### src/rtl/gb_host_pkg.sv
// Shared types and constants for the GB host stream engine.
package gb_host_pkg;

  typedef enum logic [1:0] {IDLE, TRANS, DONE} state_e;

  localparam logic DIR_RD = 1'b1;
  localparam logic DIR_WR = 1'b0;

  localparam int GB_CMD_W = 3;
  typedef logic [GB_CMD_W-1:0] cmd_t;

  // Fibonacci taps 16,14,13,11 as a mask over lfsr[15:0]
  localparam logic [15:0] LFSR_TAPS = 16'hB400;

endpackage

### src/rtl/gb_host_prefetch_fifo.sv
// Two-entry FIFO holding SRAM read data ahead of the host->chip beat handshake.
module gb_host_prefetch_fifo #(
  parameter int DATA_W = 128
) (
  input  logic              clk,
  input  logic              rst_n,
  input  logic              push_i,
  input  logic [DATA_W-1:0] data_i,
  input  logic              pop_i,
  output logic [DATA_W-1:0] data_o,
  output logic [1:0]        count_o
);

  logic [DATA_W-1:0] mem_q [2];
  logic              wr_ptr_q, rd_ptr_q;
  logic [1:0]        count_q, count_d;

  assign count_d = count_q + {1'b0, push_i} - {1'b0, pop_i};

  always_ff @(posedge clk or negedge rst_n) begin
    if (!rst_n) begin
      mem_q[0] <= '0;
      mem_q[1] <= '0;
      wr_ptr_q <= 1'b0;
      rd_ptr_q <= 1'b0;
      count_q  <= 2'd0;
    end else begin
      if (push_i) begin
        mem_q[wr_ptr_q] <= data_i;
        wr_ptr_q        <= !wr_ptr_q;
      end
      if (pop_i) rd_ptr_q <= !rd_ptr_q;
      count_q <= count_d;
    end
  end

  assign data_o  = mem_q[rd_ptr_q];
  assign count_o = count_q;

endmodule

### src/rtl/gb_host_stream_engine.sv
// Host-side GB engine: grants a command, then streams its table-defined beats
// between the chip port and a single-port SRAM using per-command wrapping pointers.
//   state | meaning
//   IDLE  | waiting for a command; ptr_clr honoured here
//   TRANS | moving beats (read: SRAM->rd_*, write: wr_*->SRAM)
//   DONE  | one-cycle completion pulse
module gb_host_stream_engine
  import gb_host_pkg::*;
#(
  parameter int          DATA_W    = 128,
  parameter int          CMD_W     = GB_CMD_W,
  parameter int          NUM_CMD   = 2**CMD_W,
  parameter int          ADDR_W    = 12,
  parameter int          LEN_W     = 10,
  parameter logic [15:0] LFSR_SEED = 16'hACE1
) (
  input  logic                      clk,
  input  logic                      rst_n,
  input  logic                      cfg_val_i,
  output logic                      cfg_rdy_o,
  input  logic [CMD_W:0]            cfg_info_i,
  output logic                      rd_val_o,
  input  logic                      rd_rdy_i,
  output logic [DATA_W-1:0]         rd_data_o,
  input  logic                      wr_val_i,
  output logic                      wr_rdy_o,
  input  logic [DATA_W-1:0]         wr_data_i,
  output logic                      mem_en_o,
  output logic                      mem_we_o,
  output logic [ADDR_W-1:0]         mem_addr_o,
  output logic [DATA_W-1:0]         mem_wdata_o,
  input  logic [DATA_W-1:0]         mem_rdata_i,
  input  logic [NUM_CMD*LEN_W-1:0]  tbl_len_i,
  input  logic [NUM_CMD*ADDR_W-1:0] tbl_base_i,
  input  logic [NUM_CMD*ADDR_W-1:0] tbl_size_i,
  input  logic [3:0]                thr_thresh_i,
  input  logic                      ptr_clr_i,
  output logic                      busy_o,
  output logic                      done_o,
  output logic [CMD_W-1:0]          cur_cmd_o
);

  state_e            state_q, state_d;
  logic [15:0]       lfsr_q;
  logic              stall;
  logic              cfg_rdy_q, cfg_rdy_d;
  logic [CMD_W-1:0]  cmd_q;
  logic              dir_q;
  logic [LEN_W-1:0]  len_q;
  logic [LEN_W:0]    beat_q, issued_q;
  logic              inflight_q, rd_hold_q, init_q;
  logic [ADDR_W-1:0] ptr_q [NUM_CMD];

  logic [LEN_W-1:0]  len_arr  [NUM_CMD];
  logic [ADDR_W-1:0] base_arr [NUM_CMD];
  logic [ADDR_W-1:0] size_arr [NUM_CMD];

  for (genvar k = 0; k < NUM_CMD; k++) begin : g_tbl
    assign len_arr[k]  = tbl_len_i[k*LEN_W +: LEN_W];
    assign base_arr[k] = tbl_base_i[k*ADDR_W +: ADDR_W];
    assign size_arr[k] = tbl_size_i[k*ADDR_W +: ADDR_W];
  end

  logic [ADDR_W-1:0] cur_ptr, cur_base, nxt_ptr;
  logic [ADDR_W:0]   ptr_inc, region_end;

  assign cur_ptr    = ptr_q[cmd_q];
  assign cur_base   = base_arr[cmd_q];
  assign ptr_inc    = {1'b0, cur_ptr} + (ADDR_W+1)'(1);
  assign region_end = {1'b0, cur_base} + {1'b0, size_arr[cmd_q]};
  assign nxt_ptr    = (ptr_inc == region_end) ? cur_base : ptr_inc[ADDR_W-1:0];

  logic [1:0]        fifo_cnt, occ;
  logic [DATA_W-1:0] fifo_data;
  logic              cfg_hs, rd_mode, wr_mode, rd_hs, wr_hs, issue, beat_hs, last_beat;

  assign stall   = lfsr_q[3:0] < thr_thresh_i;
  assign cfg_hs  = (state_q == IDLE) && cfg_rdy_q && cfg_val_i;
  assign rd_mode = (state_q == TRANS) && (dir_q == DIR_RD);
  assign wr_mode = (state_q == TRANS) && (dir_q == DIR_WR);

  // A presented beat is held through later stalls until the chip takes it
  assign rd_val_o  = rd_mode && (fifo_cnt != 2'd0) && (!stall || rd_hold_q);
  assign rd_data_o = rd_val_o ? fifo_data : '0;
  assign rd_hs     = rd_val_o && rd_rdy_i;
  assign wr_rdy_o  = wr_mode && !stall;
  assign wr_hs     = wr_rdy_o && wr_val_i;

  // Occupancy counts this cycle's pop so back-to-back beats need no bubble
  assign occ       = fifo_cnt - {1'b0, rd_hs} + {1'b0, inflight_q};
  assign issue     = rd_mode && (issued_q <= {1'b0, len_q}) && (occ < 2'd2);
  assign beat_hs   = rd_hs || wr_hs;
  assign last_beat = beat_hs && (beat_q == {1'b0, len_q});

  assign mem_en_o    = issue || wr_hs;
  assign mem_we_o    = wr_hs;
  assign mem_addr_o  = mem_en_o ? cur_ptr : '0;
  assign mem_wdata_o = wr_hs ? wr_data_i : '0;

  assign cfg_rdy_o = cfg_rdy_q;
  assign busy_o    = state_q != IDLE;
  assign done_o    = state_q == DONE;
  assign cur_cmd_o = cmd_q;

  gb_host_prefetch_fifo #(.DATA_W(DATA_W)) u_fifo (
    .clk     (clk),
    .rst_n   (rst_n),
    .push_i  (inflight_q),
    .data_i  (mem_rdata_i),
    .pop_i   (rd_hs),
    .data_o  (fifo_data),
    .count_o (fifo_cnt)
  );

  always_comb begin
    state_d   = state_q;
    cfg_rdy_d = 1'b0;
    unique case (state_q)
      IDLE: begin
        if (cfg_hs) state_d = TRANS;
        else        cfg_rdy_d = cfg_rdy_q || !stall;
      end
      TRANS:   if (last_beat) state_d = DONE;
      DONE:    state_d = IDLE;
      default: state_d = IDLE;
    endcase
  end

  always_ff @(posedge clk or negedge rst_n) begin
    if (!rst_n) begin
      state_q    <= IDLE;
      lfsr_q     <= LFSR_SEED;
      cfg_rdy_q  <= 1'b0;
      cmd_q      <= '0;
      dir_q      <= 1'b0;
      len_q      <= '0;
      beat_q     <= '0;
      issued_q   <= '0;
      inflight_q <= 1'b0;
      rd_hold_q  <= 1'b0;
      init_q     <= 1'b1;
    end else begin
      state_q    <= state_d;
      lfsr_q     <= {lfsr_q[14:0], ^(lfsr_q & LFSR_TAPS)};
      cfg_rdy_q  <= cfg_rdy_d;
      inflight_q <= issue;
      rd_hold_q  <= rd_val_o && !rd_rdy_i;
      init_q     <= 1'b0;
      if (cfg_hs) begin
        cmd_q    <= cfg_info_i[CMD_W:1];
        dir_q    <= cfg_info_i[0];
        len_q    <= len_arr[cfg_info_i[CMD_W:1]];
        beat_q   <= '0;
        issued_q <= '0;
      end else begin
        if (beat_hs) beat_q   <= beat_q + (LEN_W+1)'(1);
        if (issue)   issued_q <= issued_q + (LEN_W+1)'(1);
      end
    end
  end

  // Pointers reload from the table right after reset and on an IDLE clear
  always_ff @(posedge clk or negedge rst_n) begin
    if (!rst_n) begin
      for (int k = 0; k < NUM_CMD; k++) ptr_q[k] <= '0;
    end else begin
      for (int k = 0; k < NUM_CMD; k++) begin
        if (init_q || ((state_q == IDLE) && ptr_clr_i))
          ptr_q[k] <= base_arr[k];
        else if ((issue || wr_hs) && (cmd_q == CMD_W'(k)))
          ptr_q[k] <= nxt_ptr;
      end
    end
  end

endmodule

### config.mk
export PLATFORM = asap7
export DESIGN_NAME = gb_host_stream_engine
export DESIGN_NICKNAME = d
export VERILOG_FILES = /design/src/rtl/gb_host_pkg.sv /design/src/rtl/gb_host_prefetch_fifo.sv /design/src/rtl/gb_host_stream_engine.sv
export SDC_FILE = /design/constraint.sdc
export NUM_CORES = 1
export LEC_CHECK = 0
export BUFFER_PORTS_ARGS = -buffer_cell BUFx2_ASAP7_75t_R
export CAP_MARGIN = 20
export CORE_MARGIN = 1.2
export CORE_UTILIZATION = 45
export CORNER = BC
export CTS_BUF_LIST = BUFx4_ASAP7_75t_R BUFx8_ASAP7_75t_R
export DETAILED_ROUTE_END_ITERATION = 8
export PLACE_DENSITY = 0.68
export SYNTH_ARGS = -nofsm -noshare
export SYNTH_HDL_FRONTEND = slang
export SYNTH_SLANG_ARGS = --single-unit
### constraint.sdc
# times in ps, capacitances in fF
create_clock -name clk -period 500 [get_ports clk]
set_input_delay 100 -clock clk [delete_from_list [all_inputs] [get_ports clk]]
set_output_delay 100 -clock clk [all_outputs]
set_load 2 [all_outputs]
Word-level counts from Yosys, hierarchy flattened
Index checks and enable logic that the tools add are counted.
- flip-flop bits (word level): 414
- input port bits: 542
- output and inout port bits: 278
- word-level logic and storage cells: 153
- $add $sub $neg: 8
- $lt $le $gt $ge: 8
- eq/ne operators: 13
- multiplexer cells: 47
- bitwise operators: 5
- reductions and logical operators: 48
- operators with widths (operator ; count):
    $mux W128 ; 6
    $mux W12 ; 24
    $bwmux W256 ; 1
    $demux W128 S1 ; 1
    $bmux W12 S3 ; 3
    $mux W11 ; 4
    $bmux W10 S3 ; 1
    $reduce_bool A2 Y1 ; 12
    $logic_and A1 B1 Y1 ; 23
    $add A11 B1 Y11 const B ; 2
    $mux W10 ; 2
    $reduce_xor A16 Y1 ; 1
    $add A12 B1 Y13 const B ; 1
    $add A12 B12 Y13 ; 1
    $eq A13 B13 Y1 ; 1
    $eq A3 B3 Y1 const B ; 4
    $eq A11 B10 Y1 ; 1
    $le A11 B10 Y1 ; 1
    $ge A4 B4 Y1 const B ; 2
    $not A3 Y4 ; 2
    $eq A3 B2 Y1 const B ; 2
    $logic_or A1 B1 Y1 ; 5
    $add A2 B1 Y2 ; 2
    $ge A2 B2 Y1 const B ; 2
    17 further kinds ; 25

Longest topological paths before layout
Gate-level depths: netlist (run 1).
- depth in word-level cells: 13
- gate-level depth with buffers: 20
- gate-level depth less buffers: 16

Cells and area by module
A second synthesis (run 1) with hierarchy kept.
- cells, all modules: 3043
- area, all modules: 395.716 µm²
- by module, submodules not included (module ; times used ; cells an instance ; area each (µm²) ; seq. area each (µm²)):
    gb_host_stream_engine ; 1 ; 1767 ; 211.760 ; 58.378
    gb_host_prefetch_fifo ; 1 ; 1276 ; 183.956 ; 98.561

Worst setup path before layout (run 1)
Ideal clock, no wire load.
- path kind: input to register
- start point: input tbl_size_i[25]
- end point: register ptr_q[13] in the netlist's numbering
- setup time: 14.8 ps
- arrival: 461.7 ps
- required time: 485.2 ps
- slack: 23.6 ps
- stages on the path: 17
- buffers on the path: 1
- cells stage by stage: OR2x2 > OA211x2 > OR4x1 > OAI21x1 > INVx1 > FAx1 > INVx1 > AO32x1 > AOI221x1 > OA31x2 > OA21x2 > XNOR2x2 > OR5x1 > NOR3x1 > BUFx2 > OA21x2 > AO222x2
- cells in the longest elaborated chain, start to end: 8
- ends and longest elaborated chain (item ; line ; RTL):
    start, declared ; gb_host_stream_engine.sv:35 ; input logic [NUM_CMD*ADDR_W-1:0] tbl_size_i,
    $bmux W12 S3 ; gb_host_stream_engine.sv:70 ; assign region_end = {1'b0, cur_base} + {1'b0, size_arr[cmd_q]};
    $mux W12 (implied by the code) (2 in a row) ; gb_host_stream_engine.sv:70 ;
    $add A12 B12 Y13 ; gb_host_stream_engine.sv:70 ;
    $eq A13 B13 Y1 ; gb_host_stream_engine.sv:71 ; assign nxt_ptr = (ptr_inc == region_end) ? cur_base : ptr_inc[ADDR_W-1:0];
    $mux W12 ; gb_host_stream_engine.sv:71 ;
    $mux W12 ; gb_host_stream_engine.sv:170 ; else if ((issue || wr_hs) && (cmd_q == CMD_W'(k)))
    $mux W12 ; gb_host_stream_engine.sv:168 ; if (init_q || ((state_q == IDLE) && ptr_clr_i))
    end signal, assigned by index ; gb_host_stream_engine.sv:169 ; ptr_q[k] <= base_arr[k];
    end signal, assigned by index ; gb_host_stream_engine.sv:171 ; ptr_q[k] <= nxt_ptr;
    end, declared ; gb_host_stream_engine.sv:52 ; logic [ADDR_W-1:0] ptr_q [NUM_CMD];
Every way passes these cells. The select of a mux whose other input is x is not followed.
A chain may end at the register's enable or synchronous reset.

Worst setup path after layout (run 1)
- start point: register lfsr_q[0]
- end point: output rd_data_o[50]
- cells in the longest elaborated chain, start to end: 5
- ends and longest elaborated chain (item ; line ; RTL):
    start, declared ; gb_host_stream_engine.sv:44 ; logic [15:0] lfsr_q;
    start signal, assigned ; gb_host_stream_engine.sv:144 ; lfsr_q <= {lfsr_q[14:0], ^(lfsr_q & LFSR_TAPS)};
    $lt A4 B4 Y1 ; gb_host_stream_engine.sv:77 ; assign stall = lfsr_q[3:0] < thr_thresh_i;
    $logic_not A1 Y1 ; gb_host_stream_engine.sv:83 ; assign rd_val_o = rd_mode && (fifo_cnt != 2'd0) && (!stall || rd_hold_q);
    $logic_or A1 B1 Y1 ; gb_host_stream_engine.sv:83 ;
    $logic_and A1 B1 Y1 ; gb_host_stream_engine.sv:83 ;
    $mux W128 ; gb_host_stream_engine.sv:84 ; assign rd_data_o = rd_val_o ? fifo_data : '0;
    end, declared ; gb_host_stream_engine.sv:24 ; output logic [DATA_W-1:0] rd_data_o,
Every way passes these cells.

==> impl_metrics.toml, run 1 <==
[detailed_routing]
router_iterations_before_antenna_repair = 5
via_count = 32787
via_count_normalized_by_instance_count = 7.82
route.detailed.drc = 0
wl_per_cell_um = 3.03
totalWireLength_um = 12700
detail_route.iter0.violations = 1085
route.antenna.remaining_nets = 0

[layout]
antenna_cell_count = 0
syn2layout_area_growth_pct = 23.5
fillers = 4660
final_layout_size_suffix_gt1_frac = 0.421
final_util = 0.563
num-nets-final = 4440

[sta]
clock.fmax_mhz = 2020
maxSlewHeadroom = 0.111
post_route_setup_tns_ps = 0
grt_setup_unrepaired = "false"
total_setup_violations_reported_at_the_end_of_the_flow = 0
fin_worst_skew_ps = 6.18
fin_worst_hold_slack_ps = 29.4
timing.final.ws_setup_ps = 5.06
final-max-slew-violation-count = 0
worst_pin_slew_ps = 284
final.period_utilization = 0.990
report.final.hold_viol_count = 0
final_period_demand_of_the_worst_path_ps = 495

[yosys]
netlist-cell-type-count = 47
synth_top_cells_by_count = "DFFASRHQNx1_ASAP7_75t_R (414), AO21x1_ASAP7_75t_R (334), INVx1_ASAP7_75t_R (332)"
ys_seq_area_frac = 0.417
largest_family_of_logic_cells_by_synthesized_area = "compound AO/OA/AOI/OAI gates"
post-synth-top-count-cell = "DFFASRHQNx1_ASAP7_75t_R"
synth_top_cell_area_share = 0.417
ys_top_cells_by_area = "DFFASRHQNx1_ASAP7_75t_R (42%), AO21x1_ASAP7_75t_R (7.8%), OA211x2_ASAP7_75t_R (6.8%)"
synth_compound_gate_area_share = 0.248
synth_xor_area_frac = 0.0272
yosys_warnings = 1
cell_taking_the_most_area_after_synthesis = "DFFASRHQNx1_ASAP7_75t_R"
synth_seq_cells = 414
synth_area_per_cell_um2 = 0.135
synth-adder-area-share = 0.00299
synthArstFlopShare = 1.00
synth_flop_cell = "DFFASRHQNx1_ASAP7_75t_R"
netlist_instances = 2779
post_synth_and_or_nand_nor_area_fraction = 0.217
synth_area_um2 = 376

[die]
floorplan.core_area_um2 = 825
ioPinCount = 820
start_util = 0.455
die-width_um = 31.3
fp.dieH_um = 31.3
rows = 106
design.die.area_um2 = 980

[global_routing]
grtUsageTotal = 0.149
grt_overflow_total = 0
grt_start_max_net_pins = 130
grt_pass1_wl_um = 17800
first_global_vias = 28504

[clock_tree]
clk_path_buf_depth = 3
cts_inserted_buffers = 49
number_of_buffers_inserted_for_hold_repair_after_clock_tree_synthesis = 0
path_clk_slew_ps = 12
cts_tree = "done"
clk_latency_ps = 69
tritoncts_num_sinks = 414
cts.htree.levels = 2
cts_setup_buffers = 0
clock_root_buffer_master = "BUFx8_ASAP7_75t_R"
cts_resized = 0

[critical_path]
critical_path.max_stage_delay_ps = 61
crit_path_cell_trace = "AO31x2 > AO22x1 > AO31x2 > AOI221x1 > BUFx6f > BUFx6f > OA211x2 > BUFx2"
critical-path-top-delay-family = "compound AO/OA/AOI/OAI gates"
critical_path.startpoint_type = "register"
crit_buf_inv = 3
cp_max_stage_cell = "OA211x2_ASAP7_75t_R"
critical_path.endpoint_type = "output port"
cp_max_fo = 71
critical_path_class = "register to output port"
worst-endpoint-required_ps = 400
critPathArrivalTime_ps = 395

[placement]
dpl.hpwl_um = 9480
port_buf_inserts = 819
place_worst_setup_slack_ps = -6.43
gp_routability_congestion = 0.647

[power]
cellPowerDensity_nw_per_um2 = 16400
ir_worst_vdd_mv = 9.60
design_power_total_uw = 7590
p_leak_uw = 0.245

[run_status]
run_status = "finished, final reports clean"

[worst_hold_path]
hold_path.class = "register to register"

[flow_run]
cap_viol_max_count = 0
-- path summary, 6_finish.rpt --
kind | endpoint | cells past startpoint | slack (ps) | startpoint
worst max register to register | ptr_q[31] | 17 | 9 | cur_cmd_o[0]
worst min register to register | lfsr_q[5] | 1 | 29 | lfsr_q[4]
max in group asynchronous | ptr_q[73] | 3 | 303 | rst_n
worst min-delay path | lfsr_q[5] | 1 | 29 | lfsr_q[4]
worst max-delay path | rd_data_o[50] | 8 | 5 | lfsr_q[0]
min in group asynchronous | u_fifo.mem_q[169] | 1 | 30 | rst_n
-- layout by cell type (no fill, tap or decap), drive strengths merged, types with 29 or more instances in the layout --
cell type  instances
AO222            101
NAND2            229
OA21              34
AO21             334
AND2             216
DFFASRHQN        414
NOR2             156
INV              343
OA211            218
TIEHI            414
OR3               60
AND3             170
OR2               29
BUF              961
OR4               34
XNOR2             38
-- worst reg2reg max path, stage delays in order (launching register included) --
cell                     delay (ps)
DFFASRHQNx1_ASAP7_75t_R          58
INVx3_ASAP7_75t_R                25
AND2x2_ASAP7_75t_R               39
AO222x2_ASAP7_75t_R              31
OAI21x1_ASAP7_75t_R              14
INVx1_ASAP7_75t_R                15
FAx1_ASAP7_75t_R                 29
INVx1_ASAP7_75t_R                15
AO32x1_ASAP7_75t_R               27
AOI221x1_ASAP7_75t_R             18
OA31x2_ASAP7_75t_R               31
OA21x2_ASAP7_75t_R               18
XNOR2x2_ASAP7_75t_R              24
OR5x1_ASAP7_75t_R                36
BUFx6f_ASAP7_75t_R               20
OR4x1_ASAP7_75t_R                31
OAI21x1_ASAP7_75t_R              15
AO222x2_ASAP7_75t_R              29
-- sequential cells by signal (all words and copies together) (netlist names), 2 cells and up --
| signal | flops |
|---|---|
| issued_q | 11 |
| lfsr_q | 16 |
| u_fifo.mem_q | 256 |
| beat_q | 11 |
| u_fifo.count_o | 2 |
| state_q | 2 |
| cur_cmd_o | 3 |
| ptr_q | 96 |
| len_q | 10 |
-- power breakdown --
group          switching [µW]  total, µW  internal [µW]
registers                 335       2170           1840
logic                    2220       4350           2130
clock network             460       1070            607
-- layout make-up --
| class | instances | area (µm²) | share of cell area |
|---|---|---|---|
| Sequential cell | 414 | 157 | 0.338 |
| Tap cell | 266 | 7.76 | 0.0167 |
| Clock inverter | 9 | 0.860 | 0.00185 |
| Tie cell | 415 | 18.2 | 0.0391 |
| Inverter | 335 | 14.7 | 0.0317 |
| Multi-Input combinational cell | 1794 | 186 | 0.401 |
| Timing Repair Buffer | 888 | 67.7 | 0.146 |
| Clock buffer | 73 | 11.8 | 0.0255 |
-- logic make-up (layout without fill, tap and decap cells) --
group	count (synthesis)	in the layout
adder cells (fa/ha/maj)	8	8
flip-flops	414	414
XOR/XNOR	63	63
buffers and inverters	569	1305
other	2	415
AO/OA/AOI/OAI	810	810
AND/OR/NAND/NOR	913	913
-- per-stage QoR --
stage | instances | instance area [µm²]
3_5_place_dp | 4111 | 451
2_1_floorplan | 3192 | 394
3_3_place_gp | 4111 | 451
4_1_cts | 4193 | 464
5_1_grt | 4194 | 464
6_report | 4194 | 464
-- routing by layer --
layer / global-route usage / routed length (µm) / vias to the layer above
M7: 0 / 0 / -
M6: 0 / 5 / 0
M5: 0.0537 / 896 / 14
M4: 0.104 / 2640 / 705
M3: 0.253 / 5150 / 3218
M2: 0.334 / 4010 / 17449
M1: - / - / 11401
No activity file was read; power rests on OpenSTA's default activity.
==> run 2: changes to the inputs <==
- ABC_AREA: default -> 1
- PLACE_DENSITY: 0.68 -> 0.67
==> run 2 against run 1 <==
Effect of this change:
- routed wire length grew 5.2%
- critical path type unchanged
- first-iteration DRC count shrank 30%
- synthesized cell count grew 23%
- combinational power shrank 85%
- sequential cell count is the same
- the run now ends with setup timing unresolved
- critical path depth grew 1
- global-route usage shrank 1.1 points
- die area grew 14%
- power shrank 65%
- via count grew 10%
==> impl_metrics.toml, run 2 <==
[critical_path]
timing.rr.end = "ptr_q[65]"
r2r_cells = 18
critical_path_class = "register to output port"
critical_path.startpoint_type = "register"
crit_buf_inv = 3
cp_num_cells = 9
critical_path.max_stage_delay_ps = 47
ff_to_ff_start = "cur_cmd_o[0]"
setup_slack_of_the_worst_register_to_register_path_ps = 8
crit_path_cell_trace = "AND2x2 > MAJx2 > MAJx2 > MAJx2 > NAND2x2 > BUFx3 > BUFx6f > AND3x1 > BUFx2"
worst-endpoint-required_ps = 400
critical-path-top-delay-family = "simple AND/OR/NAND/NOR gates"
critical_path.endpoint_type = "output port"
cp_max_fo = 82
cp_max_stage_cell = "AND3x1_ASAP7_75t_R"
critPathLaunch = "lfsr_q[0]"
critPathArrivalTime_ps = 401
critPathCapture = "rd_data_o[7]"
cpMostUsedCell = "MAJx2_ASAP7_75t_R"

[yosys]
synth_area_per_cell_um2 = 0.126
synth_flop_cell = "DFFASRHQNx1_ASAP7_75t_R"
post-synth-top-count-cell = "AO21x1_ASAP7_75t_R"
ys_seq_area_frac = 0.362
synth_top_cell_area_share = 0.362
synth_seq_cells = 414
synth_top_cells_by_count = "AO21x1_ASAP7_75t_R (445), DFFASRHQNx1_ASAP7_75t_R (414), INVx1_ASAP7_75t_R (412), NOR2x1_ASAP7_75t_R (412), AND3x1_ASAP7_75t_R (283)"
synth_area_um2 = 433
cell_taking_the_most_area_after_synthesis = "DFFASRHQNx1_ASAP7_75t_R"
yosys_warnings = 1
synthArstFlopShare = 1.00
netlist-cell-type-count = 45
netlist_instances = 3430
ys_top_cells_by_area = "DFFASRHQNx1_ASAP7_75t_R (36%), AO21x1_ASAP7_75t_R (9.0%), NOR2x1_ASAP7_75t_R (8.3%)"

[layout]
final_util = 0.551
top_regs = "u_fifo.mem_q x256, ptr_q x96, lfsr_q x16"
multi_input_comb_area_um2 = 238
cell_count_final_fillers_out = 4894
num-nets-final = 5112
antenna_cell_count = 0
syn2layout_area_growth_pct = 21.2
final_area_um2 = 525
largest_register_ffs = 256
fillers = 5474
seqCellArea_um2 = 157
final_cell_mix = "BUFx2_ASAP7_75t_R (818), AO21x1_ASAP7_75t_R (445), DFFASRHQNx1_ASAP7_75t_R (414), TIEHIx1_ASAP7_75t_R (414), INVx1_ASAP7_75t_R (410)"
largest-register = "u_fifo.mem_q"
final_layout_size_suffix_gt1_frac = 0.291
layout.cells.most_common = "BUFx2_ASAP7_75t_R"

[run_status]
violations = "setup timing"
run_status = "finished with violations"

[die]
rows = 114
design.die.area_um2 = 1120
fp.dieH_um = 33.4
die-width_um = 33.4
floorplan.core_area_um2 = 952
ioPinCount = 820
start_util = 0.455

[sta]
grt_setup_unrepaired = "false"
fin_worst_skew_ps = 6.68
timing.final.ws_setup_ps = -1.24
report.final.hold_viol_count = 0
fin_worst_hold_slack_ps = 25.4
final.period_utilization = 1.00
clock.fmax_mhz = 2000
maxSlewHeadroom = 0.000501
total_setup_violations_reported_at_the_end_of_the_flow = 3
final-max-slew-violation-count = 0
worst_pin_slew_ps = 320
final_period_demand_of_the_worst_path_ps = 501

[clock_tree]
clk_latency_ps = 70
tritoncts_num_sinks = 414
path_clk_slew_ps = 12
cts.htree.levels = 2
number_of_buffers_inserted_for_hold_repair_after_clock_tree_synthesis = 0
cts_tree = "done"
cts_inserted_buffers = 50
clk_path_buf_depth = 3
clock_root_buffer_master = "BUFx8_ASAP7_75t_R"

[power]
design_power_total_uw = 2660
cellPowerDensity_nw_per_um2 = 5060
ir_worst_vdd_mv = 2.41
p_leak_uw = 0.287

[detailed_routing]
m2_wl_um = 4510
route.antenna.remaining_nets = 0
wl_per_cell_um = 2.73
route.detailed.drc = 0
m3RoutedLength_um = 5870
detail_route.iter0.violations = 762
wl_m4_um = 1820
via_count_normalized_by_instance_count = 7.37
router_iterations_before_antenna_repair = 4
via_count = 36059
totalWireLength_um = 13400

[global_routing]
grt_start_max_net_pins = 160
grt_pass1_wl_um = 19200
grt_overflow_total = 0
first_global_vias = 31872
grtUsageTotal = 0.138

[placement]
dpl.hpwl_um = 10200
port_buf_inserts = 819
dpl.cell_count = 4798
gp_routability_congestion = 0.627
total_placed_instance_area_um2 = 509

[worst_hold_path]
hold_path.class = "input pin to async pin"

[flow_run]
cap_viol_max_count = 0
[run 2: cell types whose count changed after synthesis, moves of 80 or more]
cell	change
AND3x1_ASAP7_75t_R	+113
AOI21x1_ASAP7_75t_R	+148
OAI21x1_ASAP7_75t_R	+236
AOI22x1_ASAP7_75t_R	+102
OA211x2_ASAP7_75t_R	-215
INVx1_ASAP7_75t_R	+80
NOR2x1_ASAP7_75t_R	+256
AO222x2_ASAP7_75t_R	-101
AO21x1_ASAP7_75t_R	+111
[run 2: worst min path at each step]
| stage | startpoint | to | cells past startpoint |
|---|---|---|---|
| 3_5_place_dp | lfsr_q[8] | lfsr_q[9] | 1 |
| 2_1_floorplan | lfsr_q[9] | lfsr_q[10] | 1 |
| 5_1_grt | rst_n | u_fifo.mem_q[216] | 1 |
| 6_report | rst_n | u_fifo.mem_q[88] | 1 |
| 4_1_cts | lfsr_q[6] | lfsr_q[7] | 1 |
| 3_3_place_gp | lfsr_q[4] | lfsr_q[5] | 1 |
[run 2: power by group]
group	internal [µW]	switching [µW]
combinational	252	405
sequential	842	25.8
clock	655	478
total	1750	908
[run 2: timing repair]
item,in CTS,in global routing
setup buffers,0,2
resized for setup,0,13
endpoints found under the setup margin,0,41
[run 2: per-layer routing]
| metal | track usage | vias to the layer above |
|---|---|---|
| M4 | 0.0550 | 623 |
| M6 | 0 | 0 |
| M7 | 0 | - |
| M1 | - | 13168 |
| M5 | 0.0713 | 6 |
| M3 | 0.254 | 2762 |
| M2 | 0.305 | 19500 |
[run 2: kinds of logic after synthesis]
family	share of synthesized area
other cells	0.000202
fa+ha+maj	0.00168
flops	0.362
buf+inv	0.0913
xor+xnor	0.0142
compound gates	0.279
simple gates	0.251
[run 2: final cells by class]
cell class                 instances  area share
clock buffer                      79      0.0242
clock inverter                    12     0.00200
inverter                         421      0.0355
multi-input combinational       2346       0.452
sequential                       414       0.299
tap                              286      0.0159
tie                              415      0.0346
timing repair buffer             921       0.137
[run 2: metrics by stage]
stage                     setup WS (ps)  setup TNS [ps]
after floorplan                    33.4               0
after CTS                          5.96               0
after global routing              0.952               0
after detailed placement           18.7               0
final                             -1.24           -2.15
after global placement             22.8               0
==> run 3: changes to the inputs <==
- CELL_PAD_IN_SITES_DETAIL_PLACEMENT: default -> 0
- CELL_PAD_IN_SITES_GLOBAL_PLACEMENT: default -> 1
- CORE_UTILIZATION: 45 -> 44
- PLACE_DENSITY: 0.67 -> default
- PLACE_DENSITY_LB_ADDON: default -> 0.08
==> run 3 against run 2 <==
Effect of this change:
- the flow finishes with violations (slew limit)
- combinational power is 0.6% higher
- critical path depth is 8 higher
- maximum frequency is 2.5% higher
- register-to-register slack better by 3 ps
- critical path type is now register to register
==> impl_metrics.toml, run 3 (synthesis results as in run 2) <==
[run_status]
run_status = "finished with violations"
violations = "slew limit"

[sta]
total_setup_violations_reported_at_the_end_of_the_flow = 0
clock.fmax_mhz = 2040
report.final.hold_viol_count = 0
fin_worst_skew_ps = 5.76
final.period_utilization = 0.978
final-max-slew-violation-count = 16
post_route_setup_tns_ps = 0
maxSlewHeadroom = -0.0308
timing.final.ws_setup_ps = 10.8
grt_setup_unrepaired = "true"
final_period_demand_of_the_worst_path_ps = 489
worst_pin_slew_ps = 330
fin_worst_hold_slack_ps = 28.9

[clock_tree]
cts.htree.levels = 2
clock_root_buffer_master = "BUFx8_ASAP7_75t_R"
path_clk_slew_ps = 12
cts_inserted_buffers = 51
tritoncts_num_sinks = 414
clk_path_buf_depth = 3
cts_tree = "done"
clk_latency_ps = 69

[detailed_routing]
route.detailed.drc = 0
via_count_normalized_by_instance_count = 7.34
detail_route.iter0.violations = 710
m3RoutedLength_um = 6400
via_count = 36035
wl_per_cell_um = 2.88
wl_m4_um = 1820
router_iterations_before_antenna_repair = 4
m2_wl_um = 4880
route.antenna.remaining_nets = 0
totalWireLength_um = 14200

[layout]
syn2layout_area_growth_pct = 21.8
final_cell_mix = "BUFx2_ASAP7_75t_R (812), AO21x1_ASAP7_75t_R (445), DFFASRHQNx1_ASAP7_75t_R (414), TIEHIx1_ASAP7_75t_R (414)"
num-nets-final = 5125
layout.cells.most_common = "BUFx2_ASAP7_75t_R"
final_layout_size_suffix_gt1_frac = 0.293
largest-register = "u_fifo.mem_q"
antenna_cell_count = 0
largest_register_ffs = 256
fillers = 5708
top_regs = "u_fifo.mem_q x256, ptr_q x96, lfsr_q x16"

[critical_path]
critical_path.endpoint_type = "register"
cp_max_fo = 33
critical_path_class = "register to register"
critical_path.startpoint_type = "register"
worst-endpoint-required_ps = 552
critPathArrivalTime_ps = 541

[die]
fp.dieH_um = 33.8
floorplan.core_area_um2 = 972
design.die.area_um2 = 1140
ioPinCount = 820
start_util = 0.445
die-width_um = 33.8
rows = 115

[global_routing]
grt_overflow_total = 0
grt_start_max_net_pins = 129
grtUsageTotal = 0.143
grt_pass1_wl_um = 20200
first_global_vias = 32135

[worst_hold_path]
hold_path.class = "input pin to async pin"

[placement]
port_buf_inserts = 819
dpl.hpwl_um = 10800
place_worst_setup_slack_ps = 8.89
gp_routability_congestion = 0.643

[flow_run]
cap_viol_max_count = 0

[power]
design_power_total_uw = 2700
ir_worst_vdd_mv = 2.36
cellPowerDensity_nw_per_um2 = 5110
p_leak_uw = 0.291
run 3: cell count changes in the layout (fill, tap and decap cells not counted), moves of 3 or more:
cell,delta
BUFx6f_ASAP7_75t_R,+15
BUFx2_ASAP7_75t_R,-6
BUFx8_ASAP7_75t_R,+3
INVx3_ASAP7_75t_R,+3
run 3: power breakdown:
part / internal [µW] / switching, µW / leakage, µW
Combinational: 252 / 408 / 0.235
Clock: 687 / 483 / 0.0120
Sequential: 842 / 25.4 / 0.0438
run 3: worst paths after layout:
kind / from / end / slack, ps / depth (start not counted)
setup / recovery: cur_cmd_o[0] / ptr_q[6] / 11 / 17
hold / removal: rst_n / u_fifo.mem_q[65] / 29 / 1
setup reg to reg: cur_cmd_o[0] / ptr_q[6] / 11 / 17
hold reg to reg: lfsr_q[9] / lfsr_q[10] / 30 / 1
max in group asynchronous: rst_n / cur_cmd_o[2] / 235 / 3
min in group clk: lfsr_q[9] / lfsr_q[10] / 30 / 1
run 3: repair_timing:
item	4_1_cts	5_1_grt
hold buffers	0	0
setup buffers	1	15
gates cloned	0	3
endpoints found under the setup margin	9	108
pin swaps	1	19
gates resized for setup	0	37
run 3: critical path, stage by stage (launching register included):
cell                     delay, ps
DFFASRHQNx1_ASAP7_75t_R         53
BUFx24_ASAP7_75t_R              28
BUFx6f_ASAP7_75t_R              33
NAND2x1_ASAP7_75t_R             40
NOR2x1_ASAP7_75t_R              13
AO21x1_ASAP7_75t_R              20
OAI21x1_ASAP7_75t_R             10
NAND2x1_ASAP7_75t_R             18
XNOR2x2_ASAP7_75t_R             32
NOR2x1_ASAP7_75t_R              17
AOI21x1_ASAP7_75t_R             14
OAI21x1_ASAP7_75t_R             10
XOR2x2_ASAP7_75t_R              27
XNOR2x2_ASAP7_75t_R             22
NOR3x1_ASAP7_75t_R              31
NAND3x1_ASAP7_75t_R             23
NAND3x1_ASAP7_75t_R             31
OAI21x1_ASAP7_75t_R             15
run 3: final cells by class:
type / instances / area, µm² / area share
clock inverter: 12 / 1.05 / 0.00199
tie: 415 / 18.2 / 0.0344
inverter: 421 / 18.6 / 0.0353
timing repair buffer: 932 / 73.3 / 0.139
sequential: 414 / 157 / 0.297
multi-input combinational: 2347 / 238 / 0.451
clock buffer: 83 / 13.4 / 0.0253
tap: 288 / 8.40 / 0.0159
run 3: through the flow:
stage	area, µm²	std cells	util
global route	528	4912	0.543
detailed placement	510	4797	0.524
CTS	524	4893	0.539
global placement	510	4797	0.524
floorplan	451	3843	-
finish	528	4912	0.543
run 3: per-layer routing:
layer / track usage / part of all wire
M2: 0.312 / 0.34
M3: 0.270 / 0.45
M4: 0.0596 / 0.13
M5: 0.0641 / 0.075
M6: 0 / 0.00014
M7: 0 / 0
